$ cat config.mk
export PLATFORM = ihp-sg13g2
export DESIGN_NAME = clk_monitor
export DESIGN_NICKNAME = d
export VERILOG_FILES = /design/src/rtl/sync_2ff.sv /design/src/rtl/clk_monitor.sv
export SDC_FILE = /design/constraint.sdc
export NUM_CORES = 1
export LEC_CHECK = 0
export ABC_AREA = 1
export BUFFER_PORTS_ARGS = -buffer_cell sg13g2_buf_1
export CORE_MARGIN = 20
export CORE_UTILIZATION = 39
export CTS_BUF_LIST = sg13g2_buf_4 sg13g2_buf_8
export CTS_CLUSTER_DIAMETER = 60
export DETAILED_ROUTE_END_ITERATION = 10
export SKIP_LAST_GASP = 1
export SLEW_MARGIN = 20
export SYNTH_ARGS = -nofsm -noshare
export SYNTH_HDL_FRONTEND = slang
export SYNTH_SLANG_ARGS = --single-unit
$ cat constraint.sdc
create_clock -name clk -period 3.1 [get_ports clk]
set_clock_uncertainty 0.05 [all_clocks]
set_input_delay 0.465 -clock clk [delete_from_list [all_inputs] [get_ports clk]]
set_output_delay 0.465 -clock clk [all_outputs]
set_load 0.03 [all_outputs]
$ cat src/rtl/sync_2ff.sv
// Two-stage synchronizer for bringing asynchronous level signals into the clk domain.
module sync_2ff #(
  parameter int WIDTH = 1
) (
  input  logic             clk,
  input  logic             reset,
  input  logic [WIDTH-1:0] d,
  output logic [WIDTH-1:0] q
);

  logic [WIDTH-1:0] s0;

  always_ff @(posedge clk) begin
    if (reset) begin
      s0 <= '0;
      q  <= '0;
    end else begin
      s0 <= d;
      q  <= s0;
    end
  end

endmodule

$ cat src/rtl/clk_monitor.sv
// Measures period, high time and rising-edge count of a slow monitored clock in clk cycles,
// and flags the input as stalled when no rising edge arrives within TIMEOUT cycles.
//
// state     | meaning
// IDLE      | disabled; outputs hold their last values
// WAIT_EDGE | enabled, waiting for a first rise to start a full-period measurement
// MEASURE   | counting since the last rise; next rise reports a period
module clk_monitor #(
  parameter int COUNTER_BITS = 32,
  parameter int EDGE_BITS    = 32,
  parameter int TIMEOUT      = 1024
) (
  input  logic                    clk,
  input  logic                    reset,
  input  logic                    clk_i,
  input  logic                    enable,
  input  logic                    clear_count,
  output logic [COUNTER_BITS-1:0] period_o,
  output logic [COUNTER_BITS-1:0] high_o,
  output logic                    valid_o,
  output logic [EDGE_BITS-1:0]    edge_count_o,
  output logic                    stalled_o
);

  typedef enum logic [1:0] {
    IDLE      = 2'd0,
    WAIT_EDGE = 2'd1,
    MEASURE   = 2'd2
  } state_t;

  state_t state, state_next;

  logic s1, s2;
  logic rise, fall;
  logic [COUNTER_BITS-1:0] cnt, hcnt;
  logic meas_rise;
  logic active, timeout, take_period, take_high, count_rise;

  sync_2ff #(.WIDTH(1)) u_sync (
    .clk   (clk),
    .reset (reset),
    .d     (clk_i),
    .q     (s1)
  );

  always_ff @(posedge clk) begin
    if (reset) s2 <= 1'b0;
    else       s2 <= s1;
  end

  assign rise = s1 & ~s2;
  assign fall = ~s1 & s2;

  always_comb begin
    state_next  = state;
    timeout     = 1'b0;
    case (state)
      IDLE: begin
        if (enable) state_next = WAIT_EDGE;
      end
      WAIT_EDGE: begin
        if (!enable)   state_next = IDLE;
        else if (rise) state_next = MEASURE;
      end
      MEASURE: begin
        if (!enable) begin
          state_next = IDLE;
        end else if (!rise && (cnt == COUNTER_BITS'(TIMEOUT))) begin
          timeout    = 1'b1;
          state_next = WAIT_EDGE;
        end
      end
      default: state_next = IDLE;
    endcase
    active      = enable && (state != IDLE);
    take_period = active && (state == MEASURE) && rise;
    // high time is only meaningful once a rise inside MEASURE has restarted hcnt
    take_high   = active && (state == MEASURE) && fall && meas_rise && !timeout;
    count_rise  = active && rise;
  end

  always_ff @(posedge clk) begin
    if (reset) state <= IDLE;
    else       state <= state_next;
  end

  always_ff @(posedge clk) begin
    if (reset) begin
      cnt          <= '0;
      hcnt         <= '0;
      meas_rise    <= 1'b0;
      period_o     <= '0;
      high_o       <= '0;
      valid_o      <= 1'b0;
      edge_count_o <= '0;
      stalled_o    <= 1'b0;
    end else begin
      valid_o <= take_period;

      if (active) begin
        if (rise)                   cnt <= COUNTER_BITS'(1);
        else if (state == MEASURE)  cnt <= cnt + 1'b1;
        if (rise)                   hcnt <= COUNTER_BITS'(1);
        else if (hcnt != '1)        hcnt <= hcnt + 1'b1;
      end

      if (state_next != MEASURE) meas_rise <= 1'b0;
      else if (take_period)      meas_rise <= 1'b1;

      if (timeout) begin
        stalled_o <= 1'b1;
        period_o  <= '0;
        high_o    <= '0;
      end else begin
        if (take_period) period_o <= cnt;
        if (take_high)   high_o   <= hcnt;
        if (active && (state == WAIT_EDGE) && rise) stalled_o <= 1'b0;
      end

      if (clear_count)
        edge_count_o <= count_rise ? EDGE_BITS'(1) : '0;
      else if (count_rise && (edge_count_o != '1))
        edge_count_o <= edge_count_o + 1'b1;
    end
  end

endmodule

==> results of run 1 <==
## synth_stat cells, drive strengths merged
master / n
nand2: 149
nor2: 177
buf: 59
dfrbpq: 168
nor2b: 6
nand4: 19
nand3b: 1
nor4: 11
nand2b: 25
tiehi: 1
xor2: 1
o21ai: 48
inv: 169
nand3: 92
nor3: 35
a221oi: 7
a21oi: 137
## critical path, delay by kind of cell (launching register included)
kind	cells	cell delay, ns
and+or+nand+nor	13	2.04
DFF	1	0.23
buffers and inverters	2	0.27
AOI/OAI and AO/OA	1	0.09
## registers in the layout (all words and copies together), names as in the netlist
signal and flops:
state 2, hcnt 32, s2 1, meas_rise 1, edge_count_o 32, u_sync.s0 1
valid_o 1, u_sync.q 1, high_o 32, cnt 32, period_o 32, stalled_o 1
## worst max-delay path by stage
stage                     cells after the start  slack, ns                          from                       endpoint
after floorplan                              18       0.58  edge_count_o[1]$_SDFFE_PP0P_   edge_count_o[1]$_SDFFE_PP0P_
after global placement                       16       0.30  edge_count_o[0]$_SDFFE_PP0P_  edge_count_o[13]$_SDFFE_PP0P_
after detailed placement                     16       0.12  edge_count_o[0]$_SDFFE_PP0P_  edge_count_o[19]$_SDFFE_PP0P_
after CTS                                    16       0.10  edge_count_o[0]$_SDFFE_PP0P_  edge_count_o[19]$_SDFFE_PP0P_
after global routing                         16     0.0002           cnt[0]$_SDFFE_PP0P_           cnt[31]$_SDFFE_PP0P_
final                                        16       0.28  edge_count_o[0]$_SDFFE_PP0P_  edge_count_o[14]$_SDFFE_PP0P_
## through the flow
step | total power, W | worst slack (ns) | cells | hold WS [ns]
finish | 0.00505 | 0.282 | 1468 | 0.214
global route | 0.00522 | 0.000214 | 1468 | 0.230
CTS | 0.00509 | 0.102 | 1453 | 0.212
detailed placement | 0.00325 | 0.118 | 1396 | 0.205
global placement | 0.00325 | 0.301 | 1396 | 0.198
floorplan | 0.00320 | 0.582 | 1272 | 0.196
## layer usage
layer | routed length, um | part of all wire [%] | global-route usage (%)
Metal5 | 0 | 0 | 0
Metal4 | 622 | 2.1 | 0
Metal2 | 15700 | 54 | 16.5
Metal3 | 12800 | 44 | 10.8
## cell usage in the layout, fill, tap and decap left out, drive strengths merged
| cell | netlist | final |
|---|---|---|
| a21oi | 137 | 137 |
| a221oi | 7 | 7 |
| buf | 59 | 247 |
| dfrbpq | 168 | 168 |
| inv | 169 | 177 |
| nand2 | 149 | 149 |
| nand2b | 25 | 25 |
| nand3 | 92 | 92 |
| nand3b | 1 | 1 |
| nand4 | 19 | 19 |
| nor2 | 177 | 177 |
| nor2b | 6 | 6 |
| nor3 | 35 | 35 |
| nor4 | 11 | 11 |
| o21ai | 48 | 48 |
| tiehi | 1 | 168 |
| xor2 | 1 | 1 |
## logic make-up after synthesis
logic type | count (synthesis) | synth area share (%)
other | 1 | 0.0456
AND/OR/NAND/NOR | 515 | 27.9
buffers and inverters | 228 | 9.15
XOR/XNOR | 1 | 0.0911
flip-flops | 168 | 51.7
AO/OA/AOI/OAI | 192 | 11.2
## where the power goes
| part | switching [W] | internal, W |
|---|---|---|
| Sequential | 0.0000277 | 0.00299 |
| Clock | 0.000655 | 0.00116 |
| Combinational | 0.000150 | 0.0000633 |
| Total | 0.000832 | 0.00421 |
## what timing repair did
action | 4_1_cts | 5_1_grt
setup endpoints to repair | 0 | 57
gates resized for setup | 0 | 3
setup buffers | 0 | 15
## cell type report
class	count	area share, %
inverter	169	4.80
clock inverter	8	0.226
sequential	168	42.7
tie	168	6.32
timing repair buffer	198	7.58
multi-input combinational	708	32.4
clock buffer	49	5.99
==> impl_metrics.ini, run 1 <==
[setup_path]
critPathCaptureType = register
cpPeakStageDelay_ns = 0.23
cp_cell_sequence = nand3_1 > nor3_2 > nand4_1 > nor3_2 > nand4_1 > nor3_2 > nand4_1 > nor3_2 > nand4_1 > nor3_2 > nand4_1 > nand2_2 > nand2_2 > buf_1 > buf_2 > a21oi_1
rr_startpoint = edge_count_o[0]$_SDFFE_PP0P_
r2r_cells = 16
start_kind = register
crit_required_ns = 3.22
path_class = register to register
slowest_stage = dfrbpq_1
worstPathMaxFanout = 7
r2r_setup_slack_ns = 0.28
arrival_ns = 2.94
timing.rr.end = edge_count_o[14]$_SDFFE_PP0P_

[route]
drt_wl_total_mm = 29.1
detail_route.iter0.violations = 308
drc_errors = 0
drt-vias-per-instance = 5.21
vias = 7650
wl_per_cell_um = 19.8
ant_nets = 0
dr.pass1.iters = 4

[synth]
ys_seq_elements = 168
ys_types = 24
ys_warn_count = 1
synthesis.area_sq_mm = 0.0159
synthCells = 1105
yosys.area.top_type = dfrbpq_1
syn_area_per_cell_sq_um = 14.4
seq_area_frac_synth_pct = 51.7
yosysTopAreaCellShare_pct = 51.7
yosys-top-cells-area = dfrbpq_1, a21oi_1, nor2_1

[cts]
clk_latency_ns = 0.31
clk_pin_slew_ns = 0.03
hold_buffers = 0
clockRootBuffer = buf_8
htree_num_levels = 5
clock_path_buffers = 3
numCtsBuffers = 49
cts_tree = built
clkSinkCount = 168

[finish]
nFillCells = 2456
drive_gt1_share_pct = 9.13
syn2layout_area_growth_pct = 21.1
regArea_sq_mm = 0.00823
final_nets = 1467
antenna_cells = 0
multi_input_area_sq_mm = 0.00625
fin_area_sq_mm = 0.0193
final_core_util_pct = 48.7

[floorplan]
dieArea_sq_mm = 0.0586
design.core.area_sq_mm = 0.0396
start_util_pct = 40.2
die_w_um = 242
nWellTaps = 0
row_count = 52
die_y_um = 242
ios = 103

[placement]
hpwl_mm = 22.5
place_area_sq_mm = 0.0180
place_congestion = 0.512
io_buffers = 102

[timing]
drv_fanout = 1
worst_slew_pin_slew_ns = 0.520
period_share_pct = 90.9
rsz0062_at_grt = false
relSlewSlack_pct = 79.3
timing.fmax_ghz = 0.355
hold_violations = 0
drv_slew = 0
final.min_clock_period_ns = 2.82
tns_ns = 0
setup_violations = 0

[grt]
grt_pass1_vias = 7699
track_usage_pct = 6.66
antenna_found_initial = 0
grt_pass1_wl_mm = 46.7
grt_max_degree = 17
grt-ovfl-total = 0

[status]
run_status = finished with violations
violations = max-fanout violations

[hold_path]
hold_depth = 1
min_to = u_sync.q$_SDFF_PP0_
worstHoldStart = u_sync.s0$_SDFF_PP0_
worstHoldPathType = register to register

[power]
power.density_mw_per_mm2 = 262
power_leakage_nw = 1330
ir_worst_vdd_v = 0.00527

[flow_run]
maxCapViolCount = 0
(Power assumes the default switching activity.)
==> run 2: changes to the inputs <==
--- a/config.mk
+++ b/config.mk
@@ -6,12 +6,12 @@
 export NUM_CORES = 1
 export LEC_CHECK = 0
 export ABC_AREA = 1
-export BUFFER_PORTS_ARGS = -buffer_cell sg13g2_buf_1
 export CORE_MARGIN = 20
 export CORE_UTILIZATION = 39
 export CTS_BUF_LIST = sg13g2_buf_4 sg13g2_buf_8
 export CTS_CLUSTER_DIAMETER = 60
 export DETAILED_ROUTE_END_ITERATION = 10
+export DONT_BUFFER_PORTS = 1
 export SKIP_LAST_GASP = 1
 export SLEW_MARGIN = 20
 export SYNTH_ARGS = -nofsm -noshare
==> impl_metrics.ini, run 2 (same netlist as run 1, synthesis figures left out) <==
[status]
run_status = finished with violations
violations = max-fanout violations

[cts]
clkSinkCount = 168
cts_tree = built
numCtsBuffers = 49
hold_buffers = 0
clock_path_buffers = 3
clk_pin_slew_ns = 0.03
htree_num_levels = 5
clockRootBuffer = buf_8
clk_latency_ns = 0.31

[grt]
grt_max_degree = 37
grt-ovfl-total = 0
track_usage_pct = 6.68
grt_pass1_vias = 7280
antenna_found_initial = 0
grt_pass1_wl_mm = 46.6

[timing]
setup_violations = 0
hold_violations = 0
rsz0062_at_grt = true
period_share_pct = 91.6
worst_slew_pin_slew_ns = 0.379
final.min_clock_period_ns = 2.84
drv_slew = 0
tns_ns = 0
drv_fanout = 1
timing.fmax_ghz = 0.352
hold_ws_ns = 0.165
relSlewSlack_pct = 84.9

[setup_path]
critPathLaunch = hcnt[1]$_SDFFE_PP0P_
start_kind = register
worstPathMaxFanout = 8
path_class = register to register
endpoint = hcnt[3]$_SDFFE_PP0P_
critPathCaptureType = register
r2r_cells = 19
arrival_ns = 2.98
r2r_setup_slack_ns = 0.26
timing.rr.end = hcnt[3]$_SDFFE_PP0P_
crit_required_ns = 3.24
rr_startpoint = hcnt[1]$_SDFFE_PP0P_

[power]
power.internal_w = 0.00421
ir_worst_vdd_v = 0.00951
p_sw_w = 0.000843
clkPwrFrac_pct = 36.4
switching_share_pct = 16.7
power.density_mw_per_mm2 = 274
power_leakage_nw = 1390
pwr-share-seq_pct = 60.0
power_frac_comb_pct = 3.6

[placement]
hpwl_mm = 22.0
place_area_sq_mm = 0.0171
io_buffers = 0
place_congestion = 0.507

[hold_path]
worstHoldPathType = input pin to register

[floorplan]
start_util_pct = 40.2
ios = 103
die_w_um = 242
row_count = 52
design.core.area_sq_mm = 0.0396
nWellTaps = 0
dieArea_sq_mm = 0.0586
die_y_um = 242

[route]
vias = 7234
drt_wl_total_mm = 29.1
drt-vias-per-instance = 5.35
dr.pass1.iters = 4
ant_nets = 0
drc_errors = 0
wl_per_cell_um = 21.5
detail_route.iter0.violations = 387

[finish]
final_common_cell = inv_1
drive_gt1_share_pct = 9.16
nFillCells = 2424
multi_input_area_sq_mm = 0.00623
final_cell_mix = inv_1, dfrbpq_1, tiehi
regArea_sq_mm = 0.00823
syn2layout_area_growth_pct = 15.6
fin_area_sq_mm = 0.0184
antenna_cells = 0
final_nets = 1352

[flow_run]
maxCapViolCount = 0
run 2: changes by cell type in the layout (fill, tap and decap cells not counted):
| cell | previous run | this run |
|---|---|---|
| nand2_1 | 125 | 126 |
| buf_2 | 9 | 2 |
| nor3_1 | 23 | 24 |
| nor3_2 | 12 | 11 |
| nand2_2 | 24 | 23 |
| buf_4 | 1 | 0 |
| buf_1 | 188 | 81 |
run 2: worst min-delay path by stage:
stage	from	end	slack, ns	cells past startpoint
global route	reset	valid_o$_SDFF_PP0_	0.13	1
floorplan	u_sync.s0$_SDFF_PP0_	u_sync.q$_SDFF_PP0_	0.20	1
global placement	u_sync.s0$_SDFF_PP0_	u_sync.q$_SDFF_PP0_	0.20	1
CTS	reset	valid_o$_SDFF_PP0_	0.16	1
finish	reset	cnt[29]$_SDFFE_PP0P_	0.16	1
detailed placement	u_sync.s0$_SDFF_PP0_	u_sync.q$_SDFF_PP0_	0.20	1
run 2: metrics by stage:
stage / setup slack [ns] / utilization [%] / power (W) / std cells
after global routing: -0.0452 / 46.5 / 0.00522 / 1353
after floorplan: 0.582 / - / 0.00320 / 1272
after global placement: 0.328 / 43.3 / 0.00323 / 1288
after CTS: 0.0830 / 46.3 / 0.00509 / 1345
after detailed placement: 0.131 / 43.3 / 0.00324 / 1288
final: 0.261 / 46.5 / 0.00505 / 1353
run 2: layout make-up:
class	instances	area share [%]
Sequential cell	168	44.7
Tie cell	168	6.62
Timing Repair Buffer	83	3.29
Clock inverter	8	0.236
Inverter	169	5.03
Clock buffer	49	6.28
Multi-Input combinational cell	708	33.9
run 2: layer usage:
metal	global-route usage [%]	up-vias	wire, um
Metal5	0	-	0
Metal4	0	0	436
Metal3	10.5	85	12600
Metal2	16.9	3133	16100
Metal1	-	4016	-
run 2: critical path, stage by stage, from the launching register on:
cell,delay [ns]
dfrbpq_1,0.22
nand2_2,0.10
nor3_2,0.09
nand4_1,0.19
nor3_2,0.13
nand4_1,0.12
buf_2,0.11
nor3_2,0.09
nand4_1,0.18
nor3_2,0.15
nand3_1,0.16
nor3_2,0.13
nand3_1,0.18
nor3_2,0.15
nand3_1,0.13
buf_1,0.16
buf_1,0.17
nand3_1,0.07
nand2_1,0.07
nor2_1,0.06
run 2: timing repair:
item,4_1_cts,5_1_grt
hold endpoints to repair,0,0
setup buffers,0,8
setup endpoints to repair,0,58
gates resized for setup,0,1
run 2: power by group through the flow:
stage,combinational (W),sequential [W],clock [W]
floorplan,0.000150,0.00305,0
global placement,0.000177,0.00306,0
detailed placement,0.000181,0.00306,0
CTS,0.000182,0.00303,0.00188
global route,0.000212,0.00303,0.00197
finish,0.000183,0.00303,0.00184
==> run 3: changes to the inputs <==
--- a/config.mk
+++ b/config.mk
@@ -6,12 +6,15 @@
 export NUM_CORES = 1
 export LEC_CHECK = 0
 export ABC_AREA = 1
+export CELL_PAD_IN_SITES_DETAIL_PLACEMENT = 0
+export CELL_PAD_IN_SITES_GLOBAL_PLACEMENT = 1
 export CORE_MARGIN = 20
 export CORE_UTILIZATION = 39
 export CTS_BUF_LIST = sg13g2_buf_4 sg13g2_buf_8
 export CTS_CLUSTER_DIAMETER = 60
 export DETAILED_ROUTE_END_ITERATION = 10
 export DONT_BUFFER_PORTS = 1
+export PLACE_DENSITY_LB_ADDON = 0.1
 export SKIP_LAST_GASP = 1
 export SLEW_MARGIN = 20
 export SYNTH_ARGS = -nofsm -noshare
==> constraint.sdc (replaced) <==
create_clock -name clk -period 3.66 [get_ports clk]
set_clock_uncertainty 0.05 [all_clocks]
set_input_delay 0.549 -clock clk [delete_from_list [all_inputs] [get_ports clk]]
set_output_delay 0.549 -clock clk [all_outputs]
set_load 0.03 [all_outputs]
==> impl_metrics.ini, run 3 (same netlist as run 1, synthesis figures left out) <==
[setup_path]
critPathCaptureType = register
crit_required_ns = 3.78
cpLargestDelayFamily = simple AND/OR/NAND/NOR gates
cp_cell_sequence = nand3_1 > nor3_2 > nand4_1 > nor3_1 > nand4_1 > nor3_2 > nand4_1 > nor3_2 > nand4_1 > nor3_2 > nand4_1 > nand2_1 > nand2_2 > buf_1 > buf_1 > nor2_1 > a21oi_1
start_kind = register
cpPeakStageDelay_ns = 0.31
rr_startpoint = edge_count_o[0]$_SDFFE_PP0P_
path_common_cell = nand4_1
arrival_ns = 3.39
worstPathMaxFanout = 8
slowest_stage = dfrbpq_1
path_class = register to register
critPathLaunch = edge_count_o[0]$_SDFFE_PP0P_
path_buf_inv = 2

[floorplan]
design.core.area_sq_mm = 0.0396
row_count = 52
nWellTaps = 0
die_y_um = 242
start_util_pct = 40.2
dieArea_sq_mm = 0.0586
ios = 103
die_w_um = 242

[grt]
grt-ovfl-total = 0
grt_max_degree = 37
grt_pass1_wl_mm = 47.0
grt_pass1_vias = 7296
antenna_found_initial = 0
track_usage_pct = 6.77

[timing]
tns_ns = 0
relSlewSlack_pct = 83.7
drv_slew = 0
final.min_clock_period_ns = 3.26
rsz0062_at_grt = false
worst_slew_pin_slew_ns = 0.408
hold_violations = 0
drv_fanout = 1
period_share_pct = 89.2
setup_violations = 0
timing.fmax_ghz = 0.306

[cts]
numCtsBuffers = 49
clock_path_buffers = 3
clkSinkCount = 168
hold_buffers = 0
cts_tree = built
htree_num_levels = 5
clk_latency_ns = 0.31
clk_pin_slew_ns = 0.03
postCtsSetupRepairBufs = 0
cts-resized-gates = 0
clockRootBuffer = buf_8

[finish]
final_common_cell = inv_1
multi_input_area_sq_mm = 0.00623
fin_area_sq_mm = 0.0183
final_nets = 1337
syn2layout_area_growth_pct = 14.9
drive_gt1_share_pct = 9.12
regArea_sq_mm = 0.00823
nFillCells = 2505
final_cell_mix = inv_1, dfrbpq_1, tiehi
antenna_cells = 0

[status]
violations = max-fanout violations
run_status = finished with violations

[power]
power_leakage_nw = 1380
power.density_mw_per_mm2 = 233
ir_worst_vdd_v = 0.00226

[route]
drt_wl_total_mm = 29.3
drc_errors = 0
detail_route.iter0.violations = 298
dr_wl_metal4_um = 270
drt-metal2-wl_mm = 16.5
drt-vias-per-instance = 5.27
wl_metal3_mm = 12.5
dr.pass1.iters = 4
ant_nets = 0
wl_per_cell_um = 21.9
vias = 7055

[hold_path]
worstHoldPathType = register to register
worstHoldStart = u_sync.s0$_SDFF_PP0_

[placement]
place_congestion = 0.511
io_buffers = 0
place_area_sq_mm = 0.0171
hpwl_mm = 22.5

[flow_run]
maxCapViolCount = 0
[run 3: cell types whose count changed in the layout (fill, tap and decap cells not counted), sizes merged]
cell	previous run	this run
buf	132	117
[run 3: layer usage]
metal	share of wire, %	global-route usage, %	vias up
Metal1	-	-	3984
Metal4	0.92	0	0
Metal5	0	0	-
Metal3	43	10.5	43
Metal2	56	17.3	3028
[run 3: power by group]
group | internal, W | total, W | switching, W
combinational | 0.0000472 | 0.000151 | 0.000103
clock | 0.000986 | 0.00154 | 0.000550
sequential | 0.00253 | 0.00257 | 0.0000411
total | 0.00356 | 0.00426 | 0.000695
[run 3: stage by stage]
step	std cells	utilization (%)	hold slack (ns)	power [W]	worst slack (ns)
CTS	1338	46.2	0.215	0.00430	0.397
global placement	1281	43.2	0.201	0.00274	0.515
floorplan	1272	-	0.196	0.00271	1.14
global route	1338	46.2	0.231	0.00441	0.0415
finish	1338	46.2	0.210	0.00426	0.397
detailed placement	1281	43.2	0.200	0.00274	0.408
[run 3: final cells by class]
class	instances	area share, %
multi-input combinational	708	34.0
sequential	168	45.0
clock buffer	49	6.32
inverter	169	5.06
tie	168	6.66
clock inverter	8	0.238
timing repair buffer	68	2.71
[run 3: path summary, 6_finish.rpt]
kind                                                endpoint  slack [ns]  depth (start not counted)
worst max-delay path            edge_count_o[5]$_SDFFE_PP0P_        0.40                         17
worst min-delay path                     u_sync.q$_SDFF_PP0_        0.21                          1
worst max register to register  edge_count_o[5]$_SDFFE_PP0P_        0.40                         17
worst min register to register           u_sync.q$_SDFF_PP0_        0.21                          1
